## config.mk

```make
export PLATFORM = ihp-sg13g2
export DESIGN_NAME = ppu_mem_arbiter
export DESIGN_NICKNAME = d
export VERILOG_FILES = /design/src/rtl/ppu_pkg.sv /design/src/rtl/oam_dma_engine.sv /design/src/rtl/ppu_mem_arbiter.sv
export SDC_FILE = /design/constraint.sdc
export NUM_CORES = 1
export LEC_CHECK = 0
export BUFFER_PORTS_ARGS = -buffer_cell sg13g2_buf_2
export CAP_MARGIN = 20
export CORE_ASPECT_RATIO = 0.5
export CORE_MARGIN = 25
export CORE_UTILIZATION = 30
export DETAILED_ROUTE_END_ITERATION = 12
export PLACE_DENSITY = 0.54
export SYNTH_ARGS = -nofsm -noshare
export SYNTH_HDL_FRONTEND = slang
export SYNTH_SLANG_ARGS = --single-unit
export TNS_END_PERCENT = 30
```

## constraint.sdc

```tcl
create_clock -name clk_in -period 3.15 [get_ports clk_in]
set_clock_uncertainty 0.2 [all_clocks]
set_input_delay 0.1575 -clock clk_in [delete_from_list [all_inputs] [get_ports clk_in]]
set_output_delay 0.1575 -clock clk_in [all_outputs]
set_load 0.02 [all_outputs]
```

## src/rtl/ppu_pkg.sv

```systemverilog
// Shared PPU memory-bus types: PPU modes, requester tags, DMA states.
// Address map constants and region decode helpers.
package ppu_pkg;

  localparam int          OAM_BYTES = 160;
  localparam logic [15:0] OAM_BASE  = 16'hFE00;
  localparam logic [15:0] VRAM_BASE = 16'h8000;
  localparam logic [15:0] VRAM_END  = 16'h9FFF;
  localparam logic [7:0]  HIGH_PAGE = 8'hFF;
  localparam logic [7:0]  OAM_LAST  = 8'(OAM_BYTES - 1);

  typedef enum logic [1:0] {
    MODE_HBLANK,
    MODE_VBLANK,
    MODE_OAM_SCAN,
    MODE_DRAW
  } ppu_state_e;

  typedef enum logic [1:0] {
    TAG_NONE,
    TAG_CPU,
    TAG_PPU,
    TAG_DMA
  } req_tag_e;

  typedef enum logic [1:0] {
    DMA_IDLE,
    DMA_RD,
    DMA_WR
  } dma_state_e;

  function automatic logic in_oam(input logic [15:0] a);
    return (a >= OAM_BASE) && (a < OAM_BASE + 16'(OAM_BYTES));
  endfunction

  function automatic logic in_vram(input logic [15:0] a);
    return (a >= VRAM_BASE) && (a <= VRAM_END);
  endfunction

endpackage

```

## src/rtl/oam_dma_engine.sv

```systemverilog
// OAM DMA engine: alternating read/write FSM copying one source page
// prefix into OAM; data bypass when the write lands in the response cycle.
module oam_dma_engine
  import ppu_pkg::*;
(
  input  logic        clk_in,
  input  logic        rst_in,
  input  logic        start_in,
  input  logic [7:0]  src_hi_in,
  input  logic        gnt_in,
  input  logic        rsp_valid_in,
  input  logic [7:0]  rsp_data_in,
  output logic        req_out,
  output logic        rd_out,
  output logic        wr_out,
  output logic [15:0] addr_out,
  output logic [7:0]  wdata_out,
  output logic        active_out
);

  dma_state_e state_q, state_d;
  logic [7:0] idx_q, idx_d;
  logic [7:0] src_q, src_d;
  logic [7:0] byte_q, byte_d;

  // State, index, source page and byte latch registers
  always_ff @(posedge clk_in or posedge rst_in) begin
    if (rst_in) begin
      state_q <= DMA_IDLE;
      idx_q   <= '0;
      src_q   <= '0;
      byte_q  <= '0;
    end else begin
      state_q <= state_d;
      idx_q   <= idx_d;
      src_q   <= src_d;
      byte_q  <= byte_d;
    end
  end

  // Next state: advance on grant, a start restarts from any state
  always_comb begin
    state_d = state_q;
    idx_d   = idx_q;
    src_d   = src_q;
    byte_d  = rsp_valid_in ? rsp_data_in : byte_q;
    case (state_q)
      DMA_RD: begin
        if (gnt_in) state_d = DMA_WR;
      end
      DMA_WR: begin
        if (gnt_in) begin
          if (idx_q == OAM_LAST) begin
            state_d = DMA_IDLE;
            idx_d   = '0;
          end else begin
            state_d = DMA_RD;
            idx_d   = idx_q + 8'd1;
          end
        end
      end
      default: ;
    endcase
    if (start_in) begin
      state_d = DMA_RD;
      idx_d   = '0;
      src_d   = src_hi_in;
    end
  end

  // Request outputs decoded from the current state
  always_comb begin
    active_out = (state_q != DMA_IDLE);
    req_out    = active_out;
    rd_out     = (state_q == DMA_RD);
    wr_out     = (state_q == DMA_WR);
    addr_out   = rd_out ? {src_q, idx_q} : OAM_BASE + {8'h00, idx_q};
    wdata_out  = rsp_valid_in ? rsp_data_in : byte_q;
  end

endmodule

```

## src/rtl/ppu_mem_arbiter.sv

```systemverilog
// VRAM/OAM bus arbiter: PPU > DMA > CPU, mode-based access locking,
// and response routing back to the issuing requester.
module ppu_mem_arbiter
  import ppu_pkg::*;
(
  input  logic        clk_in,
  input  logic        rst_in,
  input  logic        lcd_en_in,
  input  logic [1:0]  ppu_mode_in,
  input  logic [15:0] cpu_addr_in,
  input  logic        cpu_rd_in,
  input  logic        cpu_wr_in,
  input  logic [7:0]  cpu_wdata_in,
  output logic [7:0]  cpu_rdata_out,
  output logic        cpu_ack_out,
  input  logic [15:0] ppu_addr_in,
  input  logic        ppu_req_in,
  output logic [7:0]  ppu_data_out,
  output logic        ppu_valid_out,
  input  logic        dma_start_in,
  input  logic [7:0]  dma_src_hi_in,
  output logic        dma_active_out,
  output logic [15:0] mem_addr_out,
  output logic        mem_rd_out,
  output logic        mem_wr_out,
  output logic [7:0]  mem_wdata_out,
  input  logic [7:0]  mem_rdata_in,
  input  logic        mem_rvalid_in
);

  req_tag_e tag_q, tag_d;
  logic cpu_blk_q, cpu_blk_d;
  logic cpu_wack_q, cpu_wack_d;
  logic ppu_blk_q, ppu_blk_d;

  logic        dma_req, dma_rd, dma_wr, dma_gnt, dma_rsp;
  logic [15:0] dma_addr;
  logic [7:0]  dma_wdata;

  logic       cpu_busy, ppu_busy, cpu_req, ppu_req;
  logic       oam_lock, vram_lock, cpu_locked, ppu_blk;
  ppu_state_e mode;

  oam_dma_engine u_dma (
    .clk_in       (clk_in),
    .rst_in       (rst_in),
    .start_in     (dma_start_in),
    .src_hi_in    (dma_src_hi_in),
    .gnt_in       (dma_gnt),
    .rsp_valid_in (dma_rsp),
    .rsp_data_in  (mem_rdata_in),
    .req_out      (dma_req),
    .rd_out       (dma_rd),
    .wr_out       (dma_wr),
    .addr_out     (dma_addr),
    .wdata_out    (dma_wdata),
    .active_out   (dma_active_out)
  );

  // Response tag and locally generated (no-bus) response flags
  always_ff @(posedge clk_in or posedge rst_in) begin
    if (rst_in) begin
      tag_q      <= TAG_NONE;
      cpu_blk_q  <= 1'b0;
      cpu_wack_q <= 1'b0;
      ppu_blk_q  <= 1'b0;
    end else begin
      tag_q      <= tag_d;
      cpu_blk_q  <= cpu_blk_d;
      cpu_wack_q <= cpu_wack_d;
      ppu_blk_q  <= ppu_blk_d;
    end
  end

  // Lock evaluation and single-winner grant onto the memory bus
  always_comb begin
    mode      = ppu_state_e'(ppu_mode_in);
    cpu_busy  = (tag_q == TAG_CPU) | cpu_blk_q | cpu_wack_q;
    ppu_busy  = (tag_q == TAG_PPU) | ppu_blk_q;
    cpu_req   = (cpu_rd_in | cpu_wr_in) & ~cpu_busy;
    ppu_req   = ppu_req_in & ~ppu_busy;
    oam_lock  = dma_active_out |
                (lcd_en_in & ((mode == MODE_OAM_SCAN) | (mode == MODE_DRAW)));
    vram_lock = lcd_en_in & (mode == MODE_DRAW);
    if (dma_active_out)
      cpu_locked = (cpu_addr_in[15:8] != HIGH_PAGE);
    else
      cpu_locked = (oam_lock & in_oam(cpu_addr_in)) |
                   (vram_lock & in_vram(cpu_addr_in));
    ppu_blk = ppu_req & dma_active_out & in_oam(ppu_addr_in);

    mem_addr_out  = '0;
    mem_rd_out    = 1'b0;
    mem_wr_out    = 1'b0;
    mem_wdata_out = '0;
    dma_gnt       = 1'b0;
    tag_d         = TAG_NONE;
    cpu_wack_d    = 1'b0;
    cpu_blk_d     = cpu_req & cpu_locked;
    ppu_blk_d     = ppu_blk;

    if (ppu_req & ~ppu_blk) begin
      mem_addr_out = ppu_addr_in;
      mem_rd_out   = 1'b1;
      tag_d        = TAG_PPU;
    end else if (dma_req) begin
      dma_gnt      = 1'b1;
      mem_addr_out = dma_addr;
      mem_rd_out   = dma_rd;
      mem_wr_out   = dma_wr;
      if (dma_wr) mem_wdata_out = dma_wdata;
      if (dma_rd) tag_d = TAG_DMA;
    end else if (cpu_req & ~cpu_locked) begin
      mem_addr_out = cpu_addr_in;
      if (cpu_rd_in) begin
        mem_rd_out = 1'b1;
        tag_d      = TAG_CPU;
      end else begin
        mem_wr_out    = 1'b1;
        mem_wdata_out = cpu_wdata_in;
        cpu_wack_d    = 1'b1;
      end
    end
  end

  // Route read data or locked-access responses to the issuer
  always_comb begin
    dma_rsp       = mem_rvalid_in & (tag_q == TAG_DMA);
    cpu_ack_out   = (mem_rvalid_in & (tag_q == TAG_CPU)) |
                    cpu_blk_q | cpu_wack_q;
    ppu_valid_out = (mem_rvalid_in & (tag_q == TAG_PPU)) | ppu_blk_q;
    cpu_rdata_out = '0;
    ppu_data_out  = '0;
    if (mem_rvalid_in & (tag_q == TAG_CPU))
      cpu_rdata_out = mem_rdata_in;
    else if (cpu_blk_q)
      cpu_rdata_out = 8'hFF;
    if (mem_rvalid_in & (tag_q == TAG_PPU))
      ppu_data_out = mem_rdata_in;
    else if (ppu_blk_q)
      ppu_data_out = 8'hFF;
  end

endmodule

```

## Word level (Yosys, flattened, before mapping)

Cells that the tools add are included.

- Bitwise operators: 28
- Add/subtract/negate cells: 2
- Eq/ne operators: 11
- Mux-type cells: 41
- Reduce and logical (&&, ||, !) cells: 9
- $lt $le $gt $ge: 6

Operators by type and width:

| kind | number |
|---|---|
| $mux W8 | 14 |
| $mux W16 | 4 |
| $ge A16 B16 Y1 const B | 3 |
| $lt A16 B16 Y1 const B | 2 |
| $le A16 B16 Y1 const B | 1 |
| $mux W1 | 16 |
| $and A1 B1 Y1 | 14 |
| $mux W2 | 6 |
| $add A10 B9 Y11 const A | 1 |
| $eq A2 B2 Y1 const B | 5 |
| $or A1 B1 Y1 | 10 |
| $add A8 B1 Y8 const B | 1 |
| $eq A8 B8 Y1 const B | 1 |
| $ne A8 B8 Y1 const B | 1 |
| $ne A3 B2 Y1 const B | 2 |
| $reduce_bool A2 Y1 | 3 |
| $eq A2 B1 Y1 const B | 2 |
| $not A1 Y1 | 4 |
| $pmux W2 S2 | 1 |
| $logic_and A1 B1 Y1 | 3 |
| $reduce_and A3 Y1 | 1 |
| $reduce_bool A3 Y1 | 1 |
| $reduce_and A2 Y1 | 1 |

- Word-level logic and storage cells: 105
- Input bits: 66
- Register bits: 31
- Output and inout bits: 45

## Logic depth before layout (Yosys ltp)

Gate-level depths: netlist of run 1.

- Depth after elaboration: 12
- Depth in mapped cells: 8
- Gate-level depth less buffers: 6

## Modules after synthesis

From an unflattened synthesis of run 1, not the netlist that was laid out.

- Cells, all modules: 266
- Area total of the unflattened synthesis: 4060.6 um^2

By module, submodules not included:

| module | area each (um^2) | sequential area each (um^2) | instances | cells an instance |
|---|---|---|---|---|
| oam_dma_engine | 2122.8 | 1273.7 | 1 | 103 |
| ppu_mem_arbiter | 1937.7 | 244.9 | 1 | 163 |

## Worst setup path after synthesis of run 1

OpenSTA, ideal clock, no wires.

- Path type: reg-to-output
- Start: register tag_q[0]
- End: output mem_wdata_out[0]
- Stages on the path, launching flop included: 8
- Data required time: 2.792 ns
- Setup slack: 1.711 ns
- Path buffers: 2
- Arrival: 1.082 ns
- Cells stage by stage: dfrbpq_1 -> nor2b_1 -> or4_1 -> a221oi_1 -> buf_2 -> nand3_1 -> buf_4 -> o21ai_1

- Cells in the longest elaborated chain, start to end: 9
- Elaborated cells between the ends (all ways): 21
- Those cells by class: eq/ne: 3; mux: 5; bitwise: 13

Ends and longest elaborated chain:

| item | line | source |
|---|---|---|
| from (decl) | ppu_mem_arbiter.sv:31 | `req_tag_e tag_q, tag_d;` |
| from (signal assigned) | ppu_mem_arbiter.sv:68 | `tag_q <= tag_d;` |
| $eq A2 B1 Y1 or $eq A2 B2 Y1 (tied branches) | ppu_mem_arbiter.sv:78, ppu_mem_arbiter.sv:79 |  |
| $or A1 B1 Y1, on equally long branches | ppu_mem_arbiter.sv:78, ppu_mem_arbiter.sv:79 |  |
| $or A1 B1 Y1 or $not A1 Y1 (tied branches) | ppu_mem_arbiter.sv:78, ppu_mem_arbiter.sv:81 |  |
| $not A1 Y1 or $and A1 B1 Y1 (tied branches) | ppu_mem_arbiter.sv:80, ppu_mem_arbiter.sv:81 |  |
| $and A1 B1 Y1, on equally long branches | ppu_mem_arbiter.sv:80, ppu_mem_arbiter.sv:90 |  |
| $and A1 B1 Y1, on equally long branches | ppu_mem_arbiter.sv:113, ppu_mem_arbiter.sv:90 |  |
| $mux W8 or $not A1 Y1 (tied branches) | ppu_mem_arbiter.sv:113, ppu_mem_arbiter.sv:102 |  |
| $mux W8 or $and A1 B1 Y1 (tied branches) | ppu_mem_arbiter.sv:106, ppu_mem_arbiter.sv:102 |  |
| $mux W8 (*) | ppu_mem_arbiter.sv:102 | `if (ppu_req & ~ppu_blk) begin` |
| to (decl) | ppu_mem_arbiter.sv:26 | `output logic [7:0] mem_wdata_out,` |

Every way passes the cells marked *; elsewhere a longest branch is shown, timed or not.

## Final worst setup path of run 1

- Start: register ppu_blk_q
- End: output mem_addr_out[0]

- Cells in the longest elaborated chain, start to end: 8

Ends and longest elaborated chain:

| item | line | source |
|---|---|---|
| from (decl) | ppu_mem_arbiter.sv:34 | `logic ppu_blk_q, ppu_blk_d;` |
| from (signal assigned) | ppu_mem_arbiter.sv:71 | `ppu_blk_q <= ppu_blk_d;` |
| $or A1 B1 Y1 (*) | ppu_mem_arbiter.sv:79 | `ppu_busy = (tag_q == TAG_PPU) \| ppu_blk_q;` |
| $not A1 Y1 (*) | ppu_mem_arbiter.sv:81 | `ppu_req = ppu_req_in & ~ppu_busy;` |
| $and A1 B1 Y1 (*) | ppu_mem_arbiter.sv:81 |  |
| $and A1 B1 Y1 (2 in series) | ppu_mem_arbiter.sv:90 | `ppu_blk = ppu_req & dma_active_out & in_oam(ppu_addr_in);` |
| $not A1 Y1 | ppu_mem_arbiter.sv:102 |  |
| $and A1 B1 Y1 (*) | ppu_mem_arbiter.sv:102 |  |
| $mux W16 (*) | ppu_mem_arbiter.sv:102 |  |
| to (decl) | ppu_mem_arbiter.sv:23 | `output logic [15:0] mem_addr_out,` |

Marked as above.

==> flow_metrics.env, run 1 <==
export IMPL_outcome="completed"
export IMPL_crit_fanout=8
export IMPL_num_io_pins=111
export IMPL_row_count=21
export IMPL_crit_top_cell="buf_1"
export IMPL_yosysTopAreaCell="dfrbpq_1"
export IMPL_diodes=0
export IMPL_final_nets=500
export IMPL_drt_initial_drc_count=149
export IMPL_antenna_found_initial=0
export IMPL_crit_path_end="mem_addr_out[0]"
export IMPL_setup_viol=0
export IMPL_hold_viol_final=0
export IMPL_fp_coreArea_sq_mm=0.01288
export IMPL_drv_cap=0
export IMPL_worstPathRequired_ns=2.79
export IMPL_dieArea_sq_mm=0.02803
export IMPL_p_leak_nw=492.4
export IMPL_hpwlAfterDp_um=9925
export IMPL_path_delay_family="buffers and inverters"
export IMPL_clockPowerShare_pct=19.8
export IMPL_die_width_um=213.1
export IMPL_startpoint="ppu_blk_q"
export IMPL_taps=0
export IMPL_gp_congestion=0.5700
export IMPL_p_comb_share_pct=39.1
export IMPL_synth_cell_types=30
export IMPL_cts_hold_buf=11
export IMPL_htreeDepth=3
export IMPL_synth_warnings=1
export IMPL_path_cells="nor2b_1 -> nand2_2 -> a21oi_2 -> buf_1 -> buf_1 -> buf_1 -> a21oi_1 -> a22oi_1 -> buf_2"
export IMPL_critPathCaptureType="output port"
export IMPL_rsz0062_at_grt="no"
export IMPL_r2r_start="u_dma.idx_q[0]"
export IMPL_area_delta_synth_final_pct=34.65
export IMPL_clk_latency_ns=0.17
export IMPL_post_cts_resized=0
export IMPL_switching_power_w=0.0005114
export IMPL_p_int_w=0.001096
export IMPL_clockBufferDepth=2
export IMPL_critPathKind="register to output port"
export IMPL_min_period_ns=1.935
export IMPL_critPathMaxStageDelay_ns=0.18
export IMPL_grt_pass1_vias=2537
export IMPL_ys_seq_elements=31
export IMPL_rrSetupSlack_ns=1.72
export IMPL_holdWs_ns=0.006928
export IMPL_drc=0
export IMPL_netSwitchingFraction_pct=31.81
export IMPL_drive_gt1_share_pct=28.18
export IMPL_yosys_area_top_type_share_pct=38.07
export IMPL_synth_flop_cell="dfrbpq_1"
export IMPL_wl_per_cell_um=26.91
export IMPL_fmax_ghz=0.5169
export IMPL_hp_class="primary input to register"
export IMPL_drv_fanout=0
export IMPL_min_period_over_period_pct=61.42
export IMPL_syn_area_sq_mm=0.003990
export IMPL_worst_slew_pin_slew_ns=0.3422
export IMPL_startpoint_type="register"
export IMPL_drv_slew=0
export IMPL_cts_tree="built"
export IMPL_cts_root_buf="buf_8"
export IMPL_reg2reg_depth=4
export IMPL_power_density_mw_per_mm2=299.3
export IMPL_drt_vias_per_instance=5.603
export IMPL_die_h_um=131.5
export IMPL_seq_power_share_pct=41.1
export IMPL_num_vias=2426
export IMPL_initial_utilization_pct=30.98
export IMPL_firstDrtPassIters=4
export IMPL_critPathSlowestCell="dfrbpq_1"
export IMPL_grt_overflow=0
export IMPL_r2r_end="u_dma.idx_q[6]"
export IMPL_finish_utilization_pct=41.72
export IMPL_syn_nets=363
export IMPL_cp_depth=9
export IMPL_clock_sinks=31
export IMPL_maxSlewHeadroom_pct=86.35
export IMPL_routed_wl_um=11650
export IMPL_fin_setup_tns_ns=0
export IMPL_cp_arrival_ns=1.58
export IMPL_tritoncts_num_buffers=9
export IMPL_ir_drop_mv=4.763
export IMPL_synthTopCellsByArea="dfrbpq_1 (38%), o21ai_1 (8.9%), a21oi_1 (5.9%)"
export IMPL_postCtsSetupBuffers=0
export IMPL_grt_total_usage_pct=5.490
export IMPL_final_antenna_net_count=0
export IMPL_avgSynthCellArea_sq_um=13.43
export IMPL_clk_pin_slew_worst_paths_ns=0.03
export IMPL_yosysSeqAreaShare_pct=38.07
export IMPL_grt_max_degree=9
export IMPL_hold_path_cell_count=3
export IMPL_crit_buf_inv=4
export IMPL_io_buffer_count=110
export IMPL_postSynthCellCount=297
export IMPL_grt_pass1_wl_um=17590
[registers in the layout, indices dropped and copies added (netlist names)]
| signal | flops |
|---|---|
| tag_q | 2 |
| u_dma.src_q | 8 |
| u_dma.byte_q | 8 |
| ppu_blk_q | 1 |
| cpu_blk_q | 1 |
| u_dma.idx_q | 8 |
| u_dma.state_q | 2 |
| cpu_wack_q | 1 |
[cell usage after synthesis (3+ instances only)]
| cell type | n |
|---|---|
| a21o_1 | 12 |
| a21oi_1 | 26 |
| a221oi_1 | 3 |
| a22oi_1 | 10 |
| and2_1 | 9 |
| buf_1 | 9 |
| buf_2 | 6 |
| buf_4 | 3 |
| dfrbpq_1 | 31 |
| inv_1 | 35 |
| mux2_1 | 9 |
| nand2_1 | 27 |
| nand2b_1 | 6 |
| nand3_1 | 12 |
| nand3b_1 | 3 |
| nand4_1 | 3 |
| nor2_1 | 12 |
| nor2b_1 | 11 |
| nor3_1 | 13 |
| o21ai_1 | 39 |
| or3_1 | 6 |
[metal layers]
metal / track usage, % / vias up / share of wire [%] / wire (um)
Metal1: - / 1313 / - / -
Metal3: 8.576 / 40 / 43 / 4964
Metal4: 0 / 0 / 1.8 / 208
Metal2: 13.96 / 1073 / 56 / 6480
Metal5: 0 / - / 0 / 0
[power by group through the flow]
| stage | Sequential [W] | Clock (W) | Combinational (W) |
|---|---|---|---|
| floorplan | 0.000658 | 0 | 0.000403 |
| global placement | 0.000664 | 0 | 0.000622 |
| detailed placement | 0.000665 | 0 | 0.000628 |
| CTS | 0.000661 | 0.000324 | 0.000640 |
| global route | 0.000667 | 0.000342 | 0.000698 |
| finish | 0.000661 | 0.000318 | 0.000629 |
[how the worst min path moves through the flow]
stage                          from         endpoint  slack [ns]
floorplan                 cpu_rd_in         tag_q[0]        0.06
global placement    u_dma.byte_q[4]  u_dma.byte_q[4]        0.09
detailed placement  u_dma.byte_q[0]  u_dma.byte_q[0]        0.09
CTS                       cpu_rd_in         tag_q[0]       0.004
global route              cpu_rd_in         tag_q[0]        0.03
finish                    cpu_rd_in         tag_q[0]       0.007
[worst reg2reg max path, delay by kind of cell, from the launching register on]
family	cells	stage delay (ns)
simple gates	3	0.69
mux	1	0.19
flops	1	0.23
[final cells by class]
class	count	area (sq um)
fillers	844	7506
multi-input cells	212	2094
flip-flops and latches	31	1519
repair buffers	145	1352
clock buffers	9	212.3
inverters	35	190.5
clock inverters	1	5.443
[layout by cell type, fill, tap and decap left out]
cell | netlist | final
buf_2 | 6 | 110
o21ai_1 | 39 | 39
inv_1 | 35 | 36
dfrbpq_1 | 31 | 31
nand2_1 | 27 | 27
a21oi_1 | 26 | 26
buf_1 | 9 | 24
nor3_1 | 13 | 13
a21o_1 | 12 | 12
nor2_1 | 12 | 12
nand3_1 | 12 | 12
nor2b_1 | 11 | 11
dlygate4sd3_1 | 0 | 11
a22oi_1 | 10 | 10
mux2_1 | 9 | 9
and2_1 | 9 | 9
buf_8 | 1 | 9
nand2b_1 | 6 | 6
or3_1 | 6 | 6
nand4_1 | 3 | 3
nand3b_1 | 3 | 3
a221oi_1 | 3 | 3
and4_1 | 2 | 2
and3_1 | 2 | 2
or4_1 | 2 | 2
nor2_2 | 1 | 1
nand2_2 | 1 | 1
a21oi_2 | 1 | 1
or2_1 | 1 | 1
xnor2_1 | 1 | 1
[metrics by stage]
| stage | instances | instance area, sq um | setup slack (ns) | total power (W) |
|---|---|---|---|---|
| after floorplan | 297 | 3990 | 1.711 | 0.001061 |
| after global placement | 412 | 4975 | 1.382 | 0.001286 |
| after detailed placement | 412 | 4975 | 1.333 | 0.001293 |
| after CTS | 433 | 5372 | 1.188 | 0.001626 |
| after global routing | 433 | 5372 | 1.027 | 0.001707 |
| final | 433 | 5372 | 1.215 | 0.001608 |
[kinds of logic (layout without fill, tap and decap cells)]
logic type	Yosys count	count (layout)	synth area share [%]
xor+xnor	1	1	0.3638
simple gates	111	111	25.24
flops	31	31	38.07
mux	9	9	4.093
compound gates	91	91	22.78
buf+inv	54	190	9.460
No activity file was read; power rests on OpenSTA's default activity.
==> run 2, diff against run 1 <==
Settings changed: PLACE_DENSITY 0.54 to 0.56.
Clock period 3.15 ns to 1.6 ns, I/O delays scaled along.
==> run 2 against run 1 <==
  * Worst hold slack improved by 0.021 ns
  * Flip-flop and latch count is the same
  * Final area rose by 6.5%
  * The run now ends with negative setup slack unresolved
  * Non-clock buffer count grew 26
  * Highest routed layer unchanged
  * Total power up 100%
  * Clock power grew 97%
  * Sequential power is 97% higher
==> flow_metrics.env, run 2 (same netlist as run 1, synthesis figures left out) <==
export IMPL_outcome="finished with violations"
export IMPL_violations="negative setup slack"
export IMPL_drv_cap=0
export IMPL_final_antenna_net_count=0
export IMPL_antenna_found_initial=0
export IMPL_maxUsedRoutingLayer="Metal4"
export IMPL_hold_viol_final=0
export IMPL_ir_drop_mv=8.374
export IMPL_die_width_um=213.1
export IMPL_io_buffer_count=110
export IMPL_wl_per_cell_um=25.61
export IMPL_clock_sinks=31
export IMPL_place_inst=421
export IMPL_wl_metal2_um=6809
export IMPL_num_vias=2504
export IMPL_critPathKind="register to output port"
export IMPL_num_io_pins=111
export IMPL_maxSlewHeadroom_pct=85.50
export IMPL_row_count=21
export IMPL_hold_path_end="cpu_wack_q"
export IMPL_clockBufferDepth=2
export IMPL_seqCellArea_sq_mm=0.001522
export IMPL_taps=0
export IMPL_hp_start="cpu_rd_in"
export IMPL_routed_wl_um=11750
export IMPL_die_h_um=131.5
export IMPL_drc=0
export IMPL_crit_fanout=5
export IMPL_r2r_end="ppu_blk_q"
export IMPL_grt_pass1_wl_um=17290
export IMPL_wl_metal3_um=4776
export IMPL_n_fill_cell=802
export IMPL_final_cell_mix="buf_2 (119), o21ai_1 (39), inv_1 (35)"
export IMPL_final_nets=526
export IMPL_dr_wl_metal4_um=167
export IMPL_htreeDepth=3
export IMPL_hp_class="primary input to register"
export IMPL_firstDrtPassIters=4
export IMPL_r2r_start="ppu_blk_q"
export IMPL_reg_largest_list="u_dma.byte_q x8, u_dma.idx_q x8, u_dma.src_q x8"
export IMPL_dieArea_sq_mm=0.02803
export IMPL_drv_slew=0
export IMPL_area_delta_synth_final_pct=43.38
export IMPL_rsz0062_at_grt="yes"
export IMPL_drv_fanout=0
export IMPL_gp_congestion=0.5424
export IMPL_holdWs_ns=0.02744
export IMPL_cts_root_buf="buf_8"
export IMPL_grt_pass1_vias=2502
export IMPL_diodes=0
export IMPL_min_period_ns=1.610
export IMPL_rrSetupSlack_ns=0.06
export IMPL_min_period_over_period_pct=100.6
export IMPL_cts_tree="built"
export IMPL_startpoint_type="register"
export IMPL_clk_pin_slew_worst_paths_ns=0.02
export IMPL_clk_latency_ns=0.17
export IMPL_dpl_cell_area_sq_mm=0.005051
export IMPL_cp_arrival_ns=1.33
export IMPL_reg2reg_depth=4
export IMPL_multi_input_area_sq_mm=0.002125
export IMPL_hold_path_cell_count=5
export IMPL_placement_setup_worst_slack_ns=0.1101
export IMPL_power_density_mw_per_mm2=571.1
export IMPL_grt_total_usage_pct=5.476
export IMPL_drt_initial_drc_count=107
export IMPL_setup_viol=1
export IMPL_drt_vias_per_instance=5.455
export IMPL_design_area_sq_mm=0.005721
export IMPL_layout_commonest_cell="buf_2"
export IMPL_fin_cells=459
export IMPL_critPathCaptureType="output port"
export IMPL_worstPathRequired_ns=1.32
export IMPL_drive_gt1_share_pct=30.72
export IMPL_fmax_ghz=0.6210
export IMPL_grt_max_degree=9
export IMPL_hpwlAfterDp_um=9862
export IMPL_worst_slew_pin_slew_ns=0.3635
export IMPL_fp_coreArea_sq_mm=0.01288
export IMPL_p_leak_nw=483.8
export IMPL_fin_ws_ns=-0.01019
export IMPL_grt_overflow=0
export IMPL_initial_utilization_pct=30.98
export IMPL_tritoncts_num_buffers=9
==> run 2: critical path: stages (launching register included) <==
cell	delay, ns
dfrbpq_2	0.18
nor2b_2	0.08
or4_1	0.20
a221oi_1	0.12
buf_2	0.13
buf_2	0.10
buf_1	0.07
a221oi_1	0.06
a21oi_1	0.09
buf_2	0.12
==> run 2: layout make-up <==
cell class | instances | share of cell area, %
Clock buffer | 9 | 3.711
Inverter | 35 | 3.362
Sequential cell | 31 | 26.61
Timing Repair Buffer | 171 | 29.08
Clock inverter | 1 | 0.09515
Multi-Input combinational cell | 212 | 37.14
==> run 2: repair_timing <==
action,4_1_cts,5_1_grt
endpoints found under the hold margin,21,0
hold buffers,22,0
resized for setup,6,7
endpoints found under the setup margin,16,26
setup buffers,4,2
pin swaps,4,9
gates cloned,0,0
==> run 2: worst max-delay path by stage <==
stage,start,endpoint
2_1_floorplan,tag_q[0],mem_wdata_out[0]
3_3_place_gp,tag_q[0],mem_addr_out[6]
3_5_place_dp,tag_q[0],mem_addr_out[7]
4_1_cts,tag_q[0],mem_wdata_out[4]
5_1_grt,tag_q[0],mem_wdata_out[3]
6_report,tag_q[0],mem_addr_out[10]
==> run 2: routing by layer <==
metal	GRT usage [%]	vias to the layer above
Metal4	0	0
Metal1	-	1363
Metal3	8.255	31
Metal2	14.30	1110
Metal5	0	-
==> run 2: per-stage QoR <==
step	power, W	setup TNS (ns)	utilization [%]
2_1_floorplan	0.002089	0	-
3_3_place_gp	0.002578	0	39.22
3_5_place_dp	0.002575	0	39.22
4_1_cts	0.003275	-0.1681	44.15
5_1_grt	0.003449	-2.332	44.42
6_report	0.003267	-0.01019	44.42
==> run 2: where the power goes <==
group | internal [W] | switching (W)
registers | 0.00126 | 0.0000430
clock network | 0.000413 | 0.000213
logic | 0.000558 | 0.000779
==> run 3, diff against run 2 <==
Settings changed: PLACE_DENSITY 0.56 to 0.54.
Clock period 1.6 ns to 1.7 ns, I/O delays scaled along.
==> run 3 against run 2 <==
  * The run now ends clean
  * First-iteration DRC count is 7.5% lower
  * Non-clock buffer count decreased by 9
  * Die area unchanged
  * Sequential share of layout area rose by 0.14 points
  * Setup slack better by 0.073 ns
  * Sequential power is 5% lower
  * Clock-buffer cell count did not move
==> flow_metrics.env, run 3 (same netlist as run 1, synthesis figures left out) <==
export IMPL_drt_initial_drc_count=99
export IMPL_clock_sinks=31
export IMPL_maxSlewHeadroom_pct=86.69
export IMPL_n_fill_cell=834
export IMPL_cp_arrival_ns=1.35
export IMPL_power_density_mw_per_mm2=546.0
export IMPL_cts_tree="built"
export IMPL_setup_viol=0
export IMPL_num_vias=2450
export IMPL_drc=0
export IMPL_wl_metal2_um=7033
export IMPL_place_inst=415
export IMPL_htreeDepth=3
export IMPL_cts_root_buf="buf_8"
export IMPL_grt_max_degree=9
export IMPL_dieArea_sq_mm=0.02803
export IMPL_dr_wl_metal4_um=75
export IMPL_clk_latency_ns=0.17
export IMPL_min_period_over_period_pct=96.29
export IMPL_ir_drop_mv=7.764
export IMPL_worstPathRequired_ns=1.41
export IMPL_min_period_ns=1.637
export IMPL_drt_vias_per_instance=5.444
export IMPL_reg2reg_depth=4
export IMPL_worst_slew_pin_slew_ns=0.3338
export IMPL_clk_pin_slew_worst_paths_ns=0.03
export IMPL_hpwlAfterDp_um=10010
export IMPL_wl_per_cell_um=27.04
export IMPL_layout_commonest_cell="buf_2"
export IMPL_routed_wl_um=12170
export IMPL_gp_congestion=0.5640
export IMPL_grt_total_usage_pct=5.701
export IMPL_diodes=0
export IMPL_grt_pass1_wl_um=17990
export IMPL_hp_class="primary input to register"
export IMPL_grt_pass1_vias=2594
export IMPL_placement_setup_worst_slack_ns=0.1158
export IMPL_io_buffer_count=110
export IMPL_final_cell_mix="buf_2 (115), o21ai_1 (39), inv_1 (35)"
export IMPL_final_antenna_net_count=0
export IMPL_fmax_ghz=0.6109
export IMPL_reg_largest_list="u_dma.byte_q x8, u_dma.idx_q x8, u_dma.src_q x8"
export IMPL_rsz0062_at_grt="yes"
export IMPL_drv_cap=0
export IMPL_final_nets=517
export IMPL_hold_viol_final=0
export IMPL_wl_metal3_um=5058
export IMPL_critPathKind="register to output port"
export IMPL_fp_coreArea_sq_mm=0.01288
export IMPL_fin_ws_ns=0.06300
export IMPL_drv_slew=0
export IMPL_tritoncts_num_buffers=9
export IMPL_firstDrtPassIters=4
export IMPL_drive_gt1_share_pct=30.67
export IMPL_outcome="completed"
export IMPL_critPathCaptureType="output port"
export IMPL_initial_utilization_pct=30.98
export IMPL_num_io_pins=111
export IMPL_grt_overflow=0
export IMPL_taps=0
export IMPL_area_delta_synth_final_pct=42.47
export IMPL_clockBufferDepth=2
export IMPL_row_count=21
export IMPL_p_leak_nw=479.0
export IMPL_die_width_um=213.1
export IMPL_hold_path_cell_count=4
export IMPL_die_h_um=131.5
export IMPL_drv_fanout=0
export IMPL_crit_fanout=5
export IMPL_startpoint_type="register"
export IMPL_fin_cells=450
export IMPL_antenna_found_initial=0
run 3: changes by cell type in the layout (fill, tap and decap cells not counted), moves of 2 or more:
cell	previous run	this run
buf_2	119	115
a21oi_2	1	3
buf_1	29	22
buf_8	9	11
a21oi_1	26	24
run 3: per-stage QoR:
step | power [W] | TNS (ns) | utilization, % | instance area, sq um | hold slack (ns)
after floorplan | 0.001966 | 0 | - | 3990 | -0.01617
after global placement | 0.002389 | 0 | 38.81 | 4999 | 0.05301
after detailed placement | 0.002406 | 0 | 38.81 | 4999 | 0.05651
after CTS | 0.003057 | 0 | 43.35 | 5583 | 0.04264
after global routing | 0.003287 | -0.4841 | 44.14 | 5685 | 0.06829
final | 0.003104 | 0 | 44.14 | 5685 | 0.05973
run 3: timing repair:
item / in CTS / in global routing
endpoints found under the hold margin: 22 / 0
setup buffers: 0 / 3
hold buffers: 22 / 0
endpoints found under the setup margin: 14 / 25
pin swaps: 0 / 20
resized for setup: 4 / 14
run 3: routing by layer:
metal	GRT usage, %	vias up	share of wire (%)
Metal1	-	1352	-
Metal2	14.74	1078	58
Metal3	8.711	20	42
Metal4	0	0	0.62
Metal5	0	-	0
run 3: path summary, 6_finish.rpt:
path | start | to | slack [ns]
max reg2reg | u_dma.idx_q[0] | u_dma.idx_q[6] | 0.27
max | tag_q[0] | mem_addr_out[13] | 0.06
max in group asynchronous | rst_in | u_dma.src_q[2] | 0.83
min reg2reg | u_dma.byte_q[1] | u_dma.byte_q[1] | 0.10
min | ppu_addr_in[11] | ppu_blk_q | 0.06
min in group asynchronous | rst_in | ppu_blk_q | 0.09
run 3: layout make-up:
class                      instances  area [sq um]  share of cell area, %
clock buffer                       9         212.3                  3.734
clock inverter                     1         5.443                0.09575
sequential                        31          1520                  26.75
inverter                          35         192.3                  3.383
timing repair buffer             162          1624                  28.57
multi-input combinational        212          2130                  37.47
run 3: critical path: stages (launching register included):
cell and delay [ns]:
dfrbpq_2 0.19, nor2b_1 0.08, or4_1 0.20, a221oi_1 0.12
buf_2 0.16, buf_8 0.09, a21oi_1 0.07, nor3_1 0.13
buf_2 0.14
run 3: report_power, final:
group | switching, W | internal, W
Sequential | 0.0000451 | 0.00118
Clock | 0.000215 | 0.000389
Combinational | 0.000734 | 0.000536
